`config.mk`:
```
export PLATFORM = asap7
export DESIGN_NAME = meter_display_flat
export DESIGN_NICKNAME = d
export VERILOG_FILES = /design/src/rtl/meter_display_if.sv /design/src/rtl/meter_display.sv /design/src/flat_wrapper.sv
export SDC_FILE = /design/constraint.sdc
export NUM_CORES = 1
export LEC_CHECK = 0
export ABC_AREA = 1
export ABC_CLOCK_PERIOD_IN_PS = 370
export BUFFER_PORTS_ARGS = -buffer_cell BUFx2_ASAP7_75t_R
export CAP_MARGIN = 40
export CORE_AREA = 0.5 0.5 17.2 25.7
export CORNER = WC
export CTS_BUF_LIST = BUFx4_ASAP7_75t_R BUFx8_ASAP7_75t_R BUFx16f_ASAP7_75t_R
export DETAILED_ROUTE_END_ITERATION = 8
export DIE_AREA = 0 0 17.7 26.2
export SLEW_MARGIN = 20
export SYNTH_ARGS = -nofsm -noshare
export SYNTH_HDL_FRONTEND = slang
export SYNTH_SLANG_ARGS = --single-unit
```
`constraint.sdc`:
```
# times in ps, capacitances in fF
create_clock -name clk -period 370 [get_ports clk]
set_clock_uncertainty 20 [all_clocks]
set_input_delay 74 -clock clk [delete_from_list [all_inputs] [get_ports clk]]
set_output_delay 74 -clock clk [all_outputs]
set_load 5 [all_outputs]
```
`src/rtl/meter_display_if.sv`:
```
// -----------------------------------------------------------------------------
// meter_display_if
// Bundles the meter-side input word and the board-side display pins of
// meter_display.
//   count [15:0] : meter value in seconds (driven by the meter / master)
//   an    [3:0]  : digit anodes, active-low, an[0] = ones digit
//   seg   [6:0]  : segments {g,f,e,d,c,b,a}, active-low
//   dp           : decimal point, active-low (held off)
// Modports:
//   master : owns count, observes the display pins
//   slave  : the display driver (meter_display)
// -----------------------------------------------------------------------------
interface meter_display_if;
    logic [15:0] count;
    logic [3:0]  an;
    logic [6:0]  seg;
    logic        dp;

    modport master (output count, input an, input seg, input dp);
    modport slave  (input count, output an, output seg, output dp);
endinterface

```
`src/rtl/meter_display.sv`:
```
// -----------------------------------------------------------------------------
// meter_display
// Converts the 16-bit meter seconds value to four BCD digits with a
// continuously running shift-add-3 engine (LOAD, 16 x SHIFT, DONE = 18 cycles)
// and scans them onto a 4-digit active-low seven-segment display with the
// meter blink policy: 1 Hz flash at zero, 0.5 Hz flash below BLINK_THRESH,
// steady otherwise.
//
// Ports:
//   clk        : system clock, rising edge
//   reset      : asynchronous active-low reset
//   bus.count  : meter value (input, clamped to 9999)
//   bus.an     : digit anodes, active-low, registered
//   bus.seg    : segments {g,f,e,d,c,b,a}, active-low, registered
//   bus.dp     : decimal point, constant 1 (off)
//
// Parameters:
//   CLK_HZ       : clock frequency; the blink phase advances every CLK_HZ/2
//   REFRESH_DIV  : clock cycles each digit is driven
//   BLINK_THRESH : values in (0, BLINK_THRESH) flash at 0.5 Hz
//
// Build option:
//   METER_DISPLAY_LZB_EN : leading-zero blanking (ones digit never blanked)
// -----------------------------------------------------------------------------
module meter_display #(
    parameter int CLK_HZ       = 100_000_000,
    parameter int REFRESH_DIV  = 100_000,
    parameter int BLINK_THRESH = 200
) (
    input  logic           clk,
    input  logic           reset,
    meter_display_if.slave bus
);

    typedef enum logic [1:0] {ST_LOAD, ST_SHIFT, ST_DONE} state_t;
    typedef enum logic [1:0] {MODE_ZERO, MODE_LOW, MODE_STEADY} mode_t;

    localparam int                TICK_N    = CLK_HZ / 2;
    localparam int                TICK_W    = (TICK_N > 1) ? $clog2(TICK_N) : 1;
    localparam logic [TICK_W-1:0] TICK_LAST = TICK_W'(TICK_N - 1);
    localparam int                REF_W     = (REFRESH_DIV > 1) ? $clog2(REFRESH_DIV) : 1;
    localparam logic [REF_W-1:0]  REF_LAST  = REF_W'(REFRESH_DIV - 1);
    localparam logic [15:0]       CLAMP_MAX = 16'd9999;
    localparam logic [15:0]       THRESH    = 16'(BLINK_THRESH);

    state_t            r_state;
    state_t            w_state_next;
    logic [15:0]       r_bin;
    logic [15:0]       r_bcd;
    logic [15:0]       r_value;
    logic [3:0]        r_bit_cnt;
    logic [15:0]       r_disp_digits;
    mode_t             r_disp_mode;
    logic [TICK_W-1:0] r_tick;
    logic [1:0]        r_phase;
    logic [REF_W-1:0]  r_refresh;
    logic [1:0]        r_digit_idx;
    logic [3:0]        r_an;
    logic [6:0]        r_seg;

    logic [15:0]       w_clamped;
    logic [15:0]       w_bcd_adj;
    mode_t             w_mode;
    logic              w_visible;
    logic              w_blank;
    logic [3:0]        w_digit;
    logic [6:0]        w_seg_dec;

    assign w_clamped = (bus.count > CLAMP_MAX) ? CLAMP_MAX : bus.count;

    // Add-3 correction on every BCD nibble ahead of the shift.
    generate
        for (genvar gi = 0; gi < 4; gi++) begin : g_add3
            assign w_bcd_adj[gi*4 +: 4] = (r_bcd[gi*4 +: 4] >= 4'd5) ?
                                          r_bcd[gi*4 +: 4] + 4'd3 :
                                          r_bcd[gi*4 +: 4];
        end
    endgenerate

    // Mode comes from the value actually converted, so digits and mode
    // always describe the same sample.
    assign w_mode = (r_value == 16'd0) ? MODE_ZERO :
                    (r_value < THRESH) ? MODE_LOW  : MODE_STEADY;

    // ---------------- converter FSM ----------------
    always_ff @(posedge clk or negedge reset) begin
        if (!reset) r_state <= ST_LOAD;
        else        r_state <= w_state_next;
    end

    always_comb begin
        w_state_next = r_state;
        unique case (r_state)
            ST_LOAD:  w_state_next = ST_SHIFT;
            ST_SHIFT: if (r_bit_cnt == 4'd15) w_state_next = ST_DONE;
            ST_DONE:  w_state_next = ST_LOAD;
            default:  w_state_next = ST_LOAD;
        endcase
    end

    always_ff @(posedge clk or negedge reset) begin
        if (!reset) begin
            r_bin         <= 16'd0;
            r_bcd         <= 16'd0;
            r_value       <= 16'd0;
            r_bit_cnt     <= 4'd0;
            r_disp_digits <= 16'd0;
            r_disp_mode   <= MODE_ZERO;
        end else begin
            unique case (r_state)
                ST_LOAD: begin
                    r_bin     <= w_clamped;
                    r_value   <= w_clamped;
                    r_bcd     <= 16'd0;
                    r_bit_cnt <= 4'd0;
                end
                ST_SHIFT: begin
                    r_bcd     <= {w_bcd_adj[14:0], r_bin[15]};
                    r_bin     <= {r_bin[14:0], 1'b0};
                    r_bit_cnt <= r_bit_cnt + 4'd1;
                end
                ST_DONE: begin
                    // Digits and mode land together: no tearing on the display.
                    r_disp_digits <= r_bcd;
                    r_disp_mode   <= w_mode;
                end
                default: ;
            endcase
        end
    end

    // ---------------- blink phase and digit scan ----------------
    always_ff @(posedge clk or negedge reset) begin
        if (!reset) begin
            r_tick      <= '0;
            r_phase     <= 2'd0;
            r_refresh   <= '0;
            r_digit_idx <= 2'd0;
        end else begin
            if (r_tick == TICK_LAST) begin
                r_tick  <= '0;
                r_phase <= r_phase + 2'd1;
            end else begin
                r_tick  <= r_tick + TICK_W'(1);
            end
            if (r_refresh == REF_LAST) begin
                r_refresh   <= '0;
                r_digit_idx <= r_digit_idx + 2'd1;
            end else begin
                r_refresh   <= r_refresh + REF_W'(1);
            end
        end
    end

    always_comb begin
        w_visible = 1'b1;
        unique case (r_disp_mode)
            MODE_ZERO: w_visible = ~r_phase[0];
            MODE_LOW:  w_visible = ~r_phase[1];
            default:   w_visible = 1'b1;
        endcase
    end

    assign w_digit = r_disp_digits[{r_digit_idx, 2'b00} +: 4];

`ifdef METER_DISPLAY_LZB_EN
    // w_upper_zero[i]: digit i and every digit above it are zero.
    // Bit 0 is tied low so the ones digit always shows.
    logic [4:0] w_upper_zero;
    assign w_upper_zero[4] = 1'b1;
    assign w_upper_zero[0] = 1'b0;
    generate
        for (genvar gi = 1; gi < 4; gi++) begin : g_lzb
            assign w_upper_zero[gi] = w_upper_zero[gi+1] &&
                                      (r_disp_digits[gi*4 +: 4] == 4'd0);
        end
    endgenerate
    assign w_blank = w_upper_zero[r_digit_idx];
`else
    assign w_blank = 1'b0;
`endif

    always_comb begin
        w_seg_dec = 7'b1111111;
        case (w_digit)
            4'd0: w_seg_dec = 7'b1000000;
            4'd1: w_seg_dec = 7'b1111001;
            4'd2: w_seg_dec = 7'b0100100;
            4'd3: w_seg_dec = 7'b0110000;
            4'd4: w_seg_dec = 7'b0011001;
            4'd5: w_seg_dec = 7'b0010010;
            4'd6: w_seg_dec = 7'b0000010;
            4'd7: w_seg_dec = 7'b1111000;
            4'd8: w_seg_dec = 7'b0000000;
            4'd9: w_seg_dec = 7'b0010000;
            default: w_seg_dec = 7'b1111111;
        endcase
    end

    // ---------------- registered output stage ----------------
    always_ff @(posedge clk or negedge reset) begin
        if (!reset) begin
            r_an  <= 4'b1111;
            r_seg <= 7'b1111111;
        end else if (w_visible && !w_blank) begin
            r_an  <= ~(4'b0001 << r_digit_idx);
            r_seg <= w_seg_dec;
        end else begin
            r_an  <= 4'b1111;
            r_seg <= 7'b1111111;
        end
    end

    assign bus.an  = r_an;
    assign bus.seg = r_seg;
    assign bus.dp  = 1'b1;

endmodule

```
`src/flat_wrapper.sv`:
```
// flat-port wrapper written by rule: the top's interface ports become plain ports
module meter_display_flat 
#(
    parameter int CLK_HZ       = 100_000_000,
    parameter int REFRESH_DIV  = 100_000,
    parameter int BLINK_THRESH = 200
)
  (clk, reset, bus_count, bus_an, bus_seg, bus_dp);
  meter_display_if bus_i ();
  input  logic clk;
  input  logic reset;
  input wire logic [$bits(bus_i.count)-1:0] bus_count;
  output wire logic [$bits(bus_i.an)-1:0] bus_an;
  output wire logic [$bits(bus_i.seg)-1:0] bus_seg;
  output wire logic [$bits(bus_i.dp)-1:0] bus_dp;
  assign bus_i.count = bus_count;
  assign bus_an = bus_i.an;
  assign bus_seg = bus_i.seg;
  assign bus_dp = bus_i.dp;
  meter_display #(.CLK_HZ(CLK_HZ), .REFRESH_DIV(REFRESH_DIV), .BLINK_THRESH(BLINK_THRESH)) u_core (.clk(clk), .reset(reset), .bus(bus_i));
endmodule
```
`asap7_excerpts/config.mk`:
```
# Excerpt of asap7/config.mk
# A value set with ?= is a default, which the design's own settings replace.
export DONT_USE_CELLS          = *x1p*_ASAP7* *xp*_ASAP7*
export DONT_USE_CELLS          += SDF* ICG*
export MIN_ROUTING_LAYER       ?= M2
export MIN_CLK_ROUTING_LAYER   ?= M4
export MAX_ROUTING_LAYER       ?= M7
```
`asap7_excerpts/tech.lef`:
```
# Excerpt of asap7/lef/asap7_tech_1x_201209.lef
LAYER M2
  TYPE ROUTING ;
  DIRECTION HORIZONTAL ;
  WIDTH 0.018 ;
  PITCH 0.045 0.036 ;
END M2
LAYER M3
  TYPE ROUTING ;
  DIRECTION VERTICAL ;
  PITCH 0.036 ;
  WIDTH 0.018 ;
END M3
LAYER M4
  TYPE ROUTING ;
  DIRECTION HORIZONTAL ;
  PITCH 0.048 ;
  WIDTH 0.024 ;
END M4
LAYER M5
  TYPE ROUTING ;
  DIRECTION VERTICAL ;
  PITCH 0.048 ;
  WIDTH 0.024 ;
END M5
LAYER M6
  TYPE ROUTING ;
  DIRECTION HORIZONTAL ;
  PITCH 0.064 ;
  WIDTH 0.032 ;
END M6
LAYER M7
  TYPE ROUTING ;
  DIRECTION VERTICAL ;
  PITCH 0.064 ;
  WIDTH 0.032 ;
  TYPE ROUTING ;
  DIRECTION VERTICAL ;
END M7
# Excerpt of asap7/lef/asap7sc7p5t_28_R_1x_220121a.lef
SITE asap7sc7p5t
  CLASS CORE ;
  SIZE 0.054 BY 0.270 ;
END asap7sc7p5t
```
`asap7_excerpts/setRC.tcl`:
```
# Excerpt of asap7/setRC.tcl
# kohm/um and fF/um, for estimates until the routed wires are extracted.
set_layer_rc -layer M2 -resistance 4.62311E-02 -capacitance 1.84542E-01
set_layer_rc -layer M3 -resistance 3.63251E-02 -capacitance 1.53955E-01
set_layer_rc -layer M4 -resistance 2.03083E-02 -capacitance 1.89434E-01
set_layer_rc -layer M5 -resistance 1.93005E-02 -capacitance 1.71593E-01
set_layer_rc -layer M6 -resistance 1.18619E-02 -capacitance 1.76146E-01
set_layer_rc -layer M7 -resistance 1.25311E-02 -capacitance 1.47030E-01
set_wire_rc -signal -resistance 3.23151E-02 -capacitance 1.73323E-01
set_wire_rc -clock -resistance 5.13971E-02 -capacitance 1.44549E-01
```
`asap7_excerpts/cells.lib`:
```
/* Excerpt of the cell library that the flow read, with its values unchanged. It holds, for a
   selection of cell families, the type with the most instances after synthesis (run 1). Some cells
   of the worst setup path after layout (run 1) are included. Some of that path's arcs have their
   delay table, with only the index points near the path's slews and loads. Of an arc's conditions,
   only those that set its delay on the path are kept. Further tables are examples, with their first
   few index points only. All files have the units and conditions of the first. Everything else is
   left out. */
/* asap7/lib/NLDM/asap7sc7p5t_AO_RVT_SS_nldm_211120.lib.gz */
library (asap7sc7p5t_AO_RVT_SS_nldm_211120) {
  delay_model : table_lookup;
  capacitive_load_unit (1,ff);
  leakage_power_unit : "1pW";
  time_unit : "1ps";
  voltage_unit : "1V";
  nom_temperature : 100;
  nom_voltage : 0.63;
  operating_conditions (PVT_0P63V_100C) {
    process : 1;
    temperature : 100;
    voltage : 0.63;
  }
  lu_table_template (delay_template_7x7_x1) {
    variable_1 : input_net_transition;
    variable_2 : total_output_net_capacitance;
  }
  cell (AOI21x1_ASAP7_75t_R) {
    area : 0.11664;
    pin (Y) {
      direction : output;
      function : "(!A1 * !B) + (!A2 * !B)";
      timing () {
        related_pin : "A2";
        timing_sense : negative_unate;
        timing_type : combinational;
        cell_fall (delay_template_7x7_x1) {
          index_1 ("20, 40");
          index_2 ("2.88, 5.76, 11.52");
          values ( \
            "24.4116, 37.0325, 62.1217", \
            "29.6529, 42.3561, 67.3066" \
          );
        }
      }
    }
    pin (A1) {
      direction : input;
      capacitance : 1.02945;
    }
    pin (A2) {
      direction : input;
      capacitance : 0.885352;
    }
    pin (B) {
      direction : input;
      capacitance : 1.06635;
    }
  }
  cell (AOI22x1_ASAP7_75t_R) {
    area : 0.1458;
    pin (Y) {
      direction : output;
      function : "(!A1 * !B1) + (!A1 * !B2) + (!A2 * !B1) + (!A2 * !B2)";
      timing () {
        related_pin : "A1";
        timing_sense : negative_unate;
        timing_type : combinational;
        when : "(A2 * !B1 * B2)";
        cell_rise (delay_template_7x7_x1) {
          index_1 ("10, 20, 40");
          index_2 ("0.72, 1.44, 2.88");
          values ( \
            "18.8055, 23.3565, 32.6331", \
            "21.8193, 26.3063, 35.6388", \
            "27.6632, 32.8458, 42.0359" \
          );
        }
      }
    }
    pin (A1) {
      direction : input;
      capacitance : 0.987656;
    }
    pin (A2) {
      direction : input;
      capacitance : 1.12209;
    }
    pin (B1) {
      direction : input;
      capacitance : 0.901128;
    }
    pin (B2) {
      direction : input;
      capacitance : 1.03835;
    }
  }
}
/* asap7/lib/NLDM/asap7sc7p5t_INVBUF_RVT_SS_nldm_220122.lib.gz */
library (asap7sc7p5t_INVBUF_RVT_SS_nldm_211120) {
  lu_table_template (delay_template_7x7_x1) {
    variable_1 : input_net_transition;
    variable_2 : total_output_net_capacitance;
  }
  cell (BUFx3_ASAP7_75t_R) {
    area : 0.08748;
    pin (Y) {
      direction : output;
      function : "A";
      timing () {
        related_pin : "A";
        timing_sense : positive_unate;
        timing_type : combinational;
        cell_fall (delay_template_7x7_x1) {
          index_1 ("20, 40, 80");
          index_2 ("1.44, 2.88, 5.76");
          values ( \
            "30.0864, 33.4763, 39.1304", \
            "37.0392, 40.4033, 46.0787", \
            "47.6339, 51.3206, 57.2445" \
          );
        }
      }
    }
    pin (A) {
      direction : input;
      capacitance : 0.587707;
    }
  }
  cell (INVx1_ASAP7_75t_R) {
    area : 0.04374;
    leakage_power () {
      value : 707.158;
    }
    pin (Y) {
      direction : output;
      function : "!A";
    }
    pin (A) {
      direction : input;
      capacitance : 0.578766;
    }
  }
}
/* asap7/lib/NLDM/asap7sc7p5t_SEQ_RVT_SS_nldm_220123.lib */
library (asap7sc7p5t_SEQ_RVT_SS_nldm_220123) {
  lu_table_template (delay_template_7x7) {
    variable_1 : input_net_transition;
    variable_2 : total_output_net_capacitance;
  }
  power_lut_template (passive_power_template_7x1) {
    variable_1 : input_transition_time;
  }
  cell (DFFASRHQNx1_ASAP7_75t_R) {
    area : 0.37908;
    leakage_power () {
      value : 4004.39;
    }
    pin (QN) {
      direction : output;
      function : "IQN";
      timing () {
        related_pin : "CLK";
        timing_sense : non_unate;
        timing_type : rising_edge;
        cell_fall (delay_template_7x7) {
          index_1 ("10, 20");
          index_2 ("2.88, 5.76");
          values ( \
            "105.75, 126.286", \
            "109.433, 129.978" \
          );
        }
      }
    }
    pin (CLK) {
      direction : input;
      capacitance : 0.433982;
      internal_power () {
        when : "(!D * !RESETN * !SETN * !QN)";
        rise_power (passive_power_template_7x1) {
          index_1 ("5, 10, 20");
          values ( \
            "0.212268, 0.210696, 0.208206" \
          );
        }
      }
    }
    pin (D) {
      direction : input;
      capacitance : 0.527811;
    }
    pin (RESETN) {
      direction : input;
      capacitance : 0.704025;
    }
    pin (SETN) {
      direction : input;
      capacitance : 1.02641;
    }
    ff (IQN,IQNN) {
      clear : "!SETN";
      clocked_on : "CLK";
      next_state : "!D";
      preset : "!RESETN";
    }
  }
}
/* asap7/lib/NLDM/asap7sc7p5t_SIMPLE_RVT_SS_nldm_211120.lib.gz */
library (asap7sc7p5t_SIMPLE_RVT_SS_nldm_211120) {
  lu_table_template (delay_template_7x7_x1) {
    variable_1 : input_net_transition;
    variable_2 : total_output_net_capacitance;
  }
  cell (AND2x2_ASAP7_75t_R) {
    area : 0.08748;
    pin (Y) {
      direction : output;
      function : "(A * B)";
      timing () {
        related_pin : "B";
        timing_sense : positive_unate;
        timing_type : combinational;
        cell_fall (delay_template_7x7_x1) {
          index_1 ("20, 40");
          index_2 ("1.44, 2.88");
          values ( \
            "33.7086, 38.4094", \
            "40.9098, 45.5245" \
          );
        }
      }
    }
    pin (A) {
      direction : input;
      capacitance : 0.447496;
    }
    pin (B) {
      direction : input;
      capacitance : 0.490388;
    }
  }
  cell (NAND2x1_ASAP7_75t_R) {
    area : 0.08748;
    pin (Y) {
      direction : output;
      function : "(!A) + (!B)";
      timing () {
        related_pin : "B";
        timing_sense : negative_unate;
        timing_type : combinational;
        cell_fall (delay_template_7x7_x1) {
          index_1 ("10, 20, 40");
          index_2 ("2.88, 5.76");
          values ( \
            "20.2713, 32.9274", \
            "23.6727, 36.3268", \
            "30.5918, 43.5317" \
          );
        }
      }
    }
    pin (A) {
      direction : input;
      capacitance : 0.924899;
    }
    pin (B) {
      direction : input;
      capacitance : 0.924444;
    }
  }
  cell (NAND2x2_ASAP7_75t_R) {
    area : 0.1458;
    pin (Y) {
      direction : output;
      function : "(!A) + (!B)";
      timing () {
        related_pin : "B";
        timing_sense : negative_unate;
        timing_type : combinational;
        cell_rise (delay_template_7x7_x1) {
          index_1 ("40, 80");
          index_2 ("1.44, 2.88, 5.76");
          values ( \
            "23.2688, 29.5775, 39.4848", \
            "31.0298, 39.5017, 52.8463" \
          );
        }
      }
    }
    pin (A) {
      direction : input;
      capacitance : 1.79122;
    }
    pin (B) {
      direction : input;
      capacitance : 1.91095;
    }
  }
  cell (NOR2x1_ASAP7_75t_R) {
    area : 0.08748;
    leakage_power () {
      value : 1352.53;
    }
    pin (Y) {
      direction : output;
      function : "(!A * !B)";
    }
    pin (A) {
      direction : input;
      capacitance : 0.940205;
    }
    pin (B) {
      direction : input;
      capacitance : 0.955654;
    }
  }
}
```
== The excerpt's cells in the synthesized netlist (run 1) ==
{| class="wikitable"
|+ Cells by type
! library cell !! number !! area of all instances (µm²)
|-
| DFFASRHQNx1 || 128 || 48.522
|-
| INVx1 || 107 || 4.680
|-
| NOR2x1 || 73 || 6.386
|-
| NAND2x1 || 63 || 5.511
|-
| AND2x2 || 29 || 2.537
|-
| AOI21x1 || 18 || 2.100
|-
| AOI22x1 || 15 || 2.187
|-
| NAND2x2 || 8 || 1.166
|-
| BUFx3 || 1 || 0.087
|-
| types not in the excerpt (34) || 253 || 29.787
|-
| all cells || 695 || 102.964
|}

== Cell delays on the worst setup path of the routed design (run 1) ==
Extracted parasitics: loads include the wires, and delays are computed at the effective capacitance, not at the whole load.

* Path kind: reg2reg
* Clock arrival at the launching flip-flop: 110.1 ps

{| class="wikitable"
|+ Arc by arc
! library cell !! timing arc !! edge in and out !! wire delay to the input (ps) !! input transition (ps) !! output load (fF) !! arc delay (ps)
|-
| DFFASRHQNx1 || CLK -> QN || rise -> fall || 0.0 || 18.3 || 2.92 || 109.0
|-
| BUFx3 || A -> Y || fall -> fall || 0.1 || 60.6 || 4.48 || 49.1
|-
| AND2x2 || B -> Y || fall -> fall || 0.1 || 24.5 || 2.65 || 39.2
|-
| AOI22x1 || A1 -> Y || fall -> rise || 0.1 || 21.7 || 1.00 || 24.1
|-
| NAND2x1 || B -> Y || rise -> fall || 0.1 || 31.2 || 2.95 || 27.8
|-
| BUFx3 || A -> Y || fall -> fall || 0.2 || 35.7 || 1.18 || 34.9
|-
| AOI21x1 || A1 -> Y || fall -> rise || 0.1 || 12.1 || 1.01 || 18.1
|-
| AOI21x1 || A2 -> Y || rise -> fall || 0.1 || 26.5 || 3.14 || 27.2
|-
| NAND2x2 || B -> Y || fall -> rise || 0.2 || 43.3 || 0.62 || 20.2
|}

* Arrival time: 460.6 ps
* Data required time: 428.0 ps
* Setup slack: -32.7 ps

==> impl_metrics.json, run 1 <==
{
  "finalHoldViolCount": 0,
  "fin_ws_ps": -32.7,
  "finalSetupTns_ps": -396,
  "io_buffers": 28,
  "dieArea_um2": 464,
  "maxSlewHeadroom_pct": 42.1,
  "rsz0062_at_grt": "true",
  "nets": 1018,
  "finish.utilization_pct": 32.6,
  "grt_max_degree": 40,
  "initial_utilization_pct": 24.7,
  "powerDensity_nw_per_um2": 7470,
  "antenna_left": 0,
  "p_sw_share_pct": 32.6,
  "yosysTopAreaCell": "DFFASRHQNx1",
  "synth.area.top_cells": "DFFASRHQNx1, NOR2x1, NAND2x1, OAI21x1, INVx1",
  "core-area_um2": 418,
  "pwr-share-comb_pct": 24.9,
  "htreeDepth": 4,
  "cts_tree": "built",
  "seq_power_share_pct": 32.6,
  "place_congestion": 0.527,
  "ir_drop_mv": 4.28,
  "wl_mm": 1.77,
  "synth_cell_types": 43,
  "worstPathRequired_ps": 428,
  "rows": 93,
  "synth_flop_cell": "DFFASRHQNx1",
  "p_leak_nw": 1560,
  "synth_commonest_cells": "DFFASRHQNx1, INVx1, NOR2x1, NAND2x1, OAI21x1",
  "cts-root-buf": "BUFx8",
  "drc": 0,
  "wl_m4_um": 72,
  "fin_crit_ps": 403,
  "vias": 6608,
  "critPathArrivalTime_ps": 461,
  "io_pins": 30,
  "fmax_mhz": 2480,
  "drtPass1Iterations": 3,
  "holdWs_ps": 7.99,
  "cts_made_buffers": 17,
  "hpwl_mm": 1.34,
  "netlist_instances": 695,
  "grt.overflow.total": 0,
  "drv_cap": 0,
  "antenna_cells": 0,
  "ys_ff_latch": 128,
  "area_growth_pct": 32.0,
  "wl_per_cell_um": 1.48,
  "yosysWarnings": 1,
  "cts_buffer_depth": 2,
  "p_sw_w": 0.000331,
  "grt_pass1_wl_mm": 3.00,
  "holdCritPathClass": "in -> reg",
  "p_int_w": 0.000683,
  "syn_area_um2": 103,
  "dr_wl_m3_mm": 1.01,
  "clock_latency_ps": 113,
  "cp-end-kind": "flip-flop",
  "timing.final.max_slew_violations": 0,
  "path_max_fanout": 3,
  "fp.dieH_um": 26.2,
  "grtUsageTotal_pct": 4.89,
  "grt_pass1_vias": 6554,
  "clkPwrFrac_pct": 42.5,
  "final_area_um2": 136,
  "post-synth-top-count-cell": "DFFASRHQNx1",
  "worstMarginPinSlew_ps": 185,
  "via_per_inst": 5.51,
  "ys_seq_area_share_pct": 47.1,
  "drt_iter0_drc": 123,
  "avgSynthCellArea_um2": 0.148,
  "placed_area_um2": 124,
  "path_clk_slew_ps": 18,
  "synthArstFlopShare_pct": 100,
  "timing_worst_setup_path_type": "reg -> reg",
  "violations": "setup timing",
  "start_kind": "flip-flop",
  "cts.sinks": 128,
  "drt-m2-wl_um": 662,
  "status": "finished, violations left",
  "finalSetupViolCount": 31,
  "fin_crit_sh_pct": 109,
  "place_ws_ps": -29.5,
  "die_w_um": 17.7,
  "drive_gt1_share_pct": 34.8,
  "synth_top_cell_area_share_pct": 47.1,
  "highest_layer": "M5"
}
-- worst max-delay path, stage by stage, from the launching register on --
cell	delay, ps
DFFASRHQNx1	109
BUFx3	49
AND2x2	39
AOI22x1	24
NAND2x1	28
BUFx3	35
AOI21x1	18
AOI21x1	27
NAND2x2	20
-- final cells by class --
class / count / area, um2
Tap cell: 186 / 5.42
Timing Repair Buffer: 187 / 15.1
Tie cell: 129 / 5.64
Inverter: 115 / 5.39
Multi-Input combinational cell: 422 / 48.4
Sequential cell: 128 / 48.5
Clock inverter: 13 / 1.90
Fill cell: 1894 / 282
Clock buffer: 19 / 5.58
-- kinds of logic after synthesis --
kind of cell    synth area share (%)
simple gates                    23.6
compound gates                  16.8
buf+inv                         7.80
flops                           47.1
xor+xnor                        4.56
other cells                   0.0425
-- state kept, by name, indices dropped and copies added, names as in the netlist --
signal	cells
u_core.r_tick	26
u_core.r_digit_idx	2
u_core.r_bcd	16
u_core.r_bit_cnt	4
u_core.bus.seg	7
u_core.r_disp_mode	2
u_core.bus.an	4
u_core.r_bin	16
u_core.r_state	2
u_core.r_phase	2
u_core.r_refresh	17
u_core.r_disp_digits	16
u_core.r_value	14
-- timing repair --
action / in CTS / in global routing
gates resized for setup: 25 / 20
setup buffers: 11 / 9
endpoints found under the hold margin: 37 / 0
pin swaps: 29 / 19
hold buffers: 13 / 0
endpoints found under the setup margin: 36 / 40
-- worst paths after layout --
check | startpoint | slack, ps | cells past startpoint | endpoint
min in group asynchronous | reset | 23 | 4 | u_core.bus.seg[5]
min reg2reg | u_core.r_bcd[14] | 62 | 1 | u_core.r_bcd[14]
max reg2reg | u_core.r_digit_idx[0] | -33 | 8 | u_core.bus.seg[3]
max in group asynchronous | reset | 162 | 4 | u_core.bus.an[2]
min | bus_count[9] | 8 | 4 | u_core.r_value[9]
max | u_core.r_digit_idx[0] | -33 | 8 | u_core.bus.seg[3]
-- cell usage in the layout (no fill, tap or decap), drive strengths merged, types with 2 or more instances in the layout --
cell type / instances
AND2: 30
AND3: 23
AND4: 8
AO21: 32
AO22: 8
AO32: 8
AOI21: 18
AOI22: 15
BUF: 206
CKINVDC: 3
DFFASRHQN: 128
INV: 125
NAND2: 71
NAND3: 11
NOR2: 85
NOR3: 7
OA21: 10
OA22: 4
OAI21: 43
OAI22: 9
OR2: 2
OR3: 4
OR4: 2
TIEHI: 129
XNOR2: 4
XOR2: 25
-- power groups by stage --
stage               logic, W  clock network (W)  registers, W
floorplan           0.000215                  0      0.000330
global placement    0.000249                  0      0.000334
detailed placement  0.000251                  0      0.000334
CTS                 0.000254           0.000439      0.000332
global route        0.000268           0.000451      0.000334
finish              0.000253           0.000432      0.000331
-- stage by stage --
| stage | instances | total power [W] |
|---|---|---|
| 6_report | 1199 | 0.00102 |
| 5_1_grt | 1199 | 0.00105 |
| 4_1_cts | 1190 | 0.00103 |
| 3_5_place_dp | 1134 | 0.000585 |
| 3_3_place_gp | 1134 | 0.000583 |
| 2_1_floorplan | 823 | 0.000545 |
-- layer usage --
metal | vias up | GRT usage (%)
M5 | 0 | 1.31
M4 | 21 | 1.07
M7 | - | 0
M2 | 3708 | 10.2
M6 | 0 | 0
M1 | 2696 | -
M3 | 183 | 11.1
Note: power is estimated with default switching activity, not from simulation.
==> inputs of run 2 (changes only) <==
PLACE_DENSITY = 0.44   (was not set)
==> run 2 against run 1 <==
  * The run still ends with setup timing unresolved
  * Clock-buffer cell count down 2
  * Sequential power barely moved
  * Flip-flop and latch count stayed put
  * Highest routed layer unchanged
==> impl_metrics.json, run 2 (same netlist as run 1, synthesis figures left out) <==
{
  "status": "finished, violations left",
  "violations": "setup timing",
  "fin_crit_ps": 401,
  "power.total_w": 0.00103,
  "grt.overflow.total": 0,
  "grtUsageTotal_pct": 5.43,
  "cp_top_family": "flip-flops",
  "die_w_um": 17.7,
  "critical_path.slowest_cell": "DFFASRHQNx1",
  "place_congestion": 0.535,
  "start_kind": "flip-flop",
  "cts_buffer_depth": 2,
  "htreeDepth": 4,
  "drt_iter0_drc": 92,
  "core-area_um2": 418,
  "antenna_cells": 0,
  "clock_latency_ps": 114,
  "finalSetupViolCount": 30,
  "ir_drop_mv": 3.69,
  "timing_worst_setup_path_type": "reg -> reg",
  "path_max_fanout": 8,
  "rsz0062_at_grt": "true",
  "fin_ws_ps": -31.3,
  "drive_gt1_share_pct": 35.1,
  "wl_m4_um": 59,
  "grt_pass1_wl_mm": 3.20,
  "final_cell_mix": "BUFx2, TIEHIx1, DFFASRHQNx1",
  "dr_wl_m3_mm": 1.09,
  "p_leak_nw": 1570,
  "layout_commonest_cell": "BUFx2",
  "initial_utilization_pct": 24.7,
  "path_buf_inv": 2,
  "cts_tree": "built",
  "fin_crit_sh_pct": 108,
  "via_per_inst": 5.45,
  "fp.dieH_um": 26.2,
  "finalHoldViolCount": 0,
  "crit_chain": "BUFx6f -> BUFx12f -> NAND2x2 -> AOI21x1 -> NOR2x1 -> NAND2x1 -> AOI21x1 -> AOI21x1 -> NAND2x2",
  "largest_register": "u_core.r_tick",
  "ff_latch_area_um2": 48.5,
  "antenna_left": 0,
  "multiInputGateArea_um2": 48.8,
  "rows": 93,
  "cts.sinks": 128,
  "wl_per_cell_um": 1.59,
  "drt-m2-wl_um": 709,
  "hpwl_mm": 1.43,
  "grt_pass1_vias": 6692,
  "cp-end-kind": "flip-flop",
  "cts-root-buf": "BUFx8",
  "holdCritPathClass": "in -> reg",
  "fmax_mhz": 2490,
  "worstMarginPinSlew_ps": 166,
  "critPathMaxStageDelay_ps": 103,
  "vias": 6496,
  "wl_mm": 1.89,
  "drv_cap": 0,
  "area_growth_pct": 31.8,
  "cp_common_cell": "AOI21x1",
  "timing.final.max_slew_violations": 0,
  "grt_max_degree": 52,
  "worstPathRequired_ps": 428,
  "dp.cells": 1134,
  "io_pins": 30,
  "drtPass1Iterations": 4,
  "drc": 0,
  "maxSlewHeadroom_pct": 48.0,
  "dieArea_um2": 464,
  "final_cells": 1192,
  "cts_made_buffers": 17,
  "path_clk_slew_ps": 19,
  "nFillCells": 2052,
  "top_regs": "u_core.r_tick (26), u_core.r_refresh (17)",
  "largest_reg_flops": 26,
  "io_buffers": 28,
  "critPathArrivalTime_ps": 459,
  "powerDensity_nw_per_um2": 7550,
  "nets": 1011
}
-- run 2: tightest hold or removal path, delay by kind of cell --
family,cells,cell delay [ps]
simple gates,1,13
buf+inv,2,51
compound gates,1,24
-- run 2: layout make-up --
type                    count  area share [%]
well taps                 186            4.00
tie cells                 129            4.16
clock inverters            15            1.16
repair buffers            180            11.0
flip-flops and latches    128            35.8
multi-input cells         422            35.9
inverters                 115            4.05
clock buffers              17            3.91
-- run 2: routing by layer --
metal,part of all wire [%],global-route usage [%],vias to the layer above
M3,57,12.6,127
M5,1.9,1.63,0
M6,0,0,0
M2,37,10.6,3663
M7,0,0,-
M1,-,-,2681
M4,3.1,1.42,25
-- run 2: power breakdown --
group | internal (W) | switching (W)
sequential | 0.000300 | 0.0000312
clock | 0.000259 | 0.000165
combinational | 0.000125 | 0.000143
-- run 2: worst paths after layout --
check,from,end,slack (ps),depth (start not counted)
setup / recovery,u_core.r_digit_idx[0],u_core.bus.seg[3],-31,9
hold / removal,bus_count[1],u_core.r_bin[1],6,4
setup reg to reg,u_core.r_digit_idx[0],u_core.bus.seg[3],-31,9
hold reg to reg,u_core.r_value[10],u_core.r_value[10],60,1
max in group asynchronous,reset,u_core.bus.seg[6],189,4
min in group asynchronous,reset,u_core.r_refresh[10],11,4
-- run 2: what timing repair did --
item,4_1_cts,5_1_grt
resized for setup,43,13
setup buffers,11,4
hold buffers,12,0
endpoints found under the hold margin,35,0
endpoints found under the setup margin,35,40
pin swaps,33,17
cloned,0,0
-- run 2: stage by stage --
stage	setup TNS, ps	hold WS [ps]	setup WS [ps]	utilization [%]	instance area (um2)
global route	-846	1.45	-42.6	32.5	136
finish	-358	5.72	-31.3	32.5	136
global placement	-624	58.8	-25.0	29.8	124
CTS	-430	1.34	-29.0	32.3	135
detailed placement	-705	58.2	-27.8	29.8	124
floorplan	-295	11.2	-30.8	-	109
==> inputs of run 3 (changes only) <==
CORE_AREA = 0.5 0.5 13 19.4   (was 0.5 0.5 17.2 25.7)
DIE_AREA = 0 0 13.5 19.9   (was 0 0 17.7 26.2)
PLACE_DENSITY = 0.74   (was 0.44)
==> run 3 against run 2 <==
  * The flow still finishes with violations (setup timing)
  * Total power up 0.52%
  * Fmax decreased by 5.5%
  * Flip-flop and latch count stayed put
  * Register-to-register slack worse by 23 ps
  * Cell count shrank 1.3%
  * Critical path depth is the same
  * Largest power group unchanged
  * Highest routed layer unchanged
==> impl_metrics.json, run 3 (same netlist as run 1, synthesis figures left out) <==
{
  "status": "finished, violations left",
  "violations": "setup timing",
  "drt-m2-wl_um": 572,
  "final_cells": 1176,
  "start_kind": "flip-flop",
  "p_sw_share_pct": 32.5,
  "finalHoldViolCount": 0,
  "grt_pass1_wl_mm": 2.97,
  "ir_drop_mv": 3.65,
  "largest_reg_flops": 26,
  "drc": 0,
  "antenna_left": 0,
  "path_max_fanout": 4,
  "p_sw_w": 0.000335,
  "fin_crit_ps": 424,
  "place_congestion": 0.534,
  "final_cell_mix": "BUFx2, TIEHIx1, DFFASRHQNx1",
  "dieArea_um2": 269,
  "hpwl_mm": 1.23,
  "critPathArrivalTime_ps": 526,
  "via_per_inst": 5.84,
  "drt_iter0_drc": 154,
  "grtUsageTotal_pct": 8.52,
  "maxSlewHeadroom_pct": 50.9,
  "wl_mm": 1.75,
  "holdWs_ps": 8.63,
  "fin_crit_sh_pct": 115,
  "vias": 6871,
  "worstPathRequired_ps": 471,
  "largest_register": "u_core.r_tick",
  "cts_tree": "built",
  "multiInputGateArea_um2": 48.3,
  "antenna_cells": 0,
  "fp.dieH_um": 19.9,
  "powerDensity_nw_per_um2": 7560,
  "rows": 69,
  "pwr-share-comb_pct": 25.8,
  "rsz0062_at_grt": "true",
  "initial_utilization_pct": 44.5,
  "grt_max_degree": 38,
  "wl_m4_um": 101,
  "fmax_mhz": 2360,
  "timing_worst_setup_path_type": "reg -> reg",
  "cts.sinks": 128,
  "drtPass1Iterations": 4,
  "path_clk_slew_ps": 22,
  "rr_worst_depth": 9,
  "top_regs": "u_core.r_tick (26), u_core.r_refresh (17)",
  "dp.cells": 1074,
  "holdPathStages": 6,
  "core-area_um2": 231,
  "drive_gt1_share_pct": 36.5,
  "ff_latch_area_um2": 48.5,
  "area_growth_pct": 32.4,
  "dr_wl_m3_mm": 1.04,
  "nFillCells": 1095,
  "io_pins": 30,
  "io_buffers": 28,
  "drv_cap": 0,
  "cts_made_buffers": 17,
  "htreeDepth": 4,
  "holdCritPathClass": "in -> reg",
  "wl_per_cell_um": 1.48,
  "layout_commonest_cell": "BUFx2",
  "worstMarginPinSlew_ps": 157,
  "clock_latency_ps": 159,
  "cts_buffer_depth": 2,
  "fin_ws_ps": -54.4,
  "cts-root-buf": "BUFx4",
  "clkPwrFrac_pct": 42.1,
  "p_leak_nw": 1610,
  "finalSetupViolCount": 47,
  "grt.overflow.total": 0,
  "nets": 1043,
  "grt_pass1_vias": 6728,
  "cp-end-kind": "flip-flop",
  "die_w_um": 13.5,
  "seq_power_share_pct": 32.1,
  "timing.final.max_slew_violations": 0,
  "p_int_w": 0.000694
}
==> run 3: cell types whose count changed in the layout (fill, tap and decap cells not counted), moves of 2 or more <==
cell	previous run	this run
BUFx2	138	151
BUFx3	22	41
BUFx5	1	4
BUFx6f	18	14
INVx3	7	4
INVx5	0	3
INVx6	6	3
NAND2x1	52	54
NAND2x2	19	17
NOR2x1	63	65
NOR2x2	22	20
==> run 3: power by group through the flow <==
stage | Combinational (W) | Sequential [W] | Clock [W]
floorplan | 0.000215 | 0.000330 | 0
global placement | 0.000246 | 0.000333 | 0
detailed placement | 0.000249 | 0.000334 | 0
CTS | 0.000259 | 0.000329 | 0.000439
global route | 0.000280 | 0.000333 | 0.000453
finish | 0.000266 | 0.000331 | 0.000434
==> run 3: metal layers <==
layer	vias up	track usage, %	share of wire [%]
M1	2746	-	-
M2	3816	16.9	33
M4	37	1.90	5.8
M6	0	0	0
M3	272	19.9	59
M5	0	2.32	1.9
M7	-	0	0
==> run 3: final cells by class <==
class,count,share of cell area (%)
multi-input cells,422,35.5
clock buffers,18,3.97
repair buffers,212,12.8
clock inverters,14,1.13
flip-flops and latches,128,35.6
tie cells,129,4.14
inverters,115,3.98
well taps,138,2.95
==> run 3: worst paths after layout <==
path	startpoint	end	slack, ps
worst max-delay path	u_core.r_digit_idx[0]	u_core.bus.seg[3]	-54
worst min-delay path	bus_count[9]	u_core.r_bin[9]	9
worst max register to register	u_core.r_digit_idx[0]	u_core.bus.seg[3]	-54
worst min register to register	u_core.r_value[9]	u_core.r_value[9]	60
max in group asynchronous	reset	u_core.bus.seg[2]	196
min in group asynchronous	reset	u_core.r_tick[14]	19
==> run 3: metrics by stage <==
step / area [um2] / setup slack [ps] / TNS, ps / utilization, % / power [W]
after global routing: 136 / -63.7 / -1477 / 58.9 / 0.00107
after floorplan: 109 / -30.8 / -295 / - / 0.000545
after detailed placement: 122 / -35.8 / -407 / 52.6 / 0.000582
after CTS: 134 / -44.5 / -857 / 57.8 / 0.00103
final: 136 / -54.4 / -897 / 58.9 / 0.00103
after global placement: 122 / -30.7 / -298 / 52.6 / 0.000579
==> run 3: worst max-delay path: stages, from the launching register on <==
cell	delay [ps]
DFFASRHQNx1	118
BUFx3	55
BUFx2	35
NAND2x1	21
AOI21x1	20
NOR2x1	31
NAND2x1	20
AOI21x1	21
AOI21x1	27
NAND2x2	20
==> run 3: timing repair <==
action / 4_1_cts / 5_1_grt
setup endpoints to repair: 48 / 58
pin swaps: 27 / 29
cloned: 0 / 1
setup buffers: 7 / 16
hold endpoints to repair: 130 / 3
hold buffers: 45 / 1
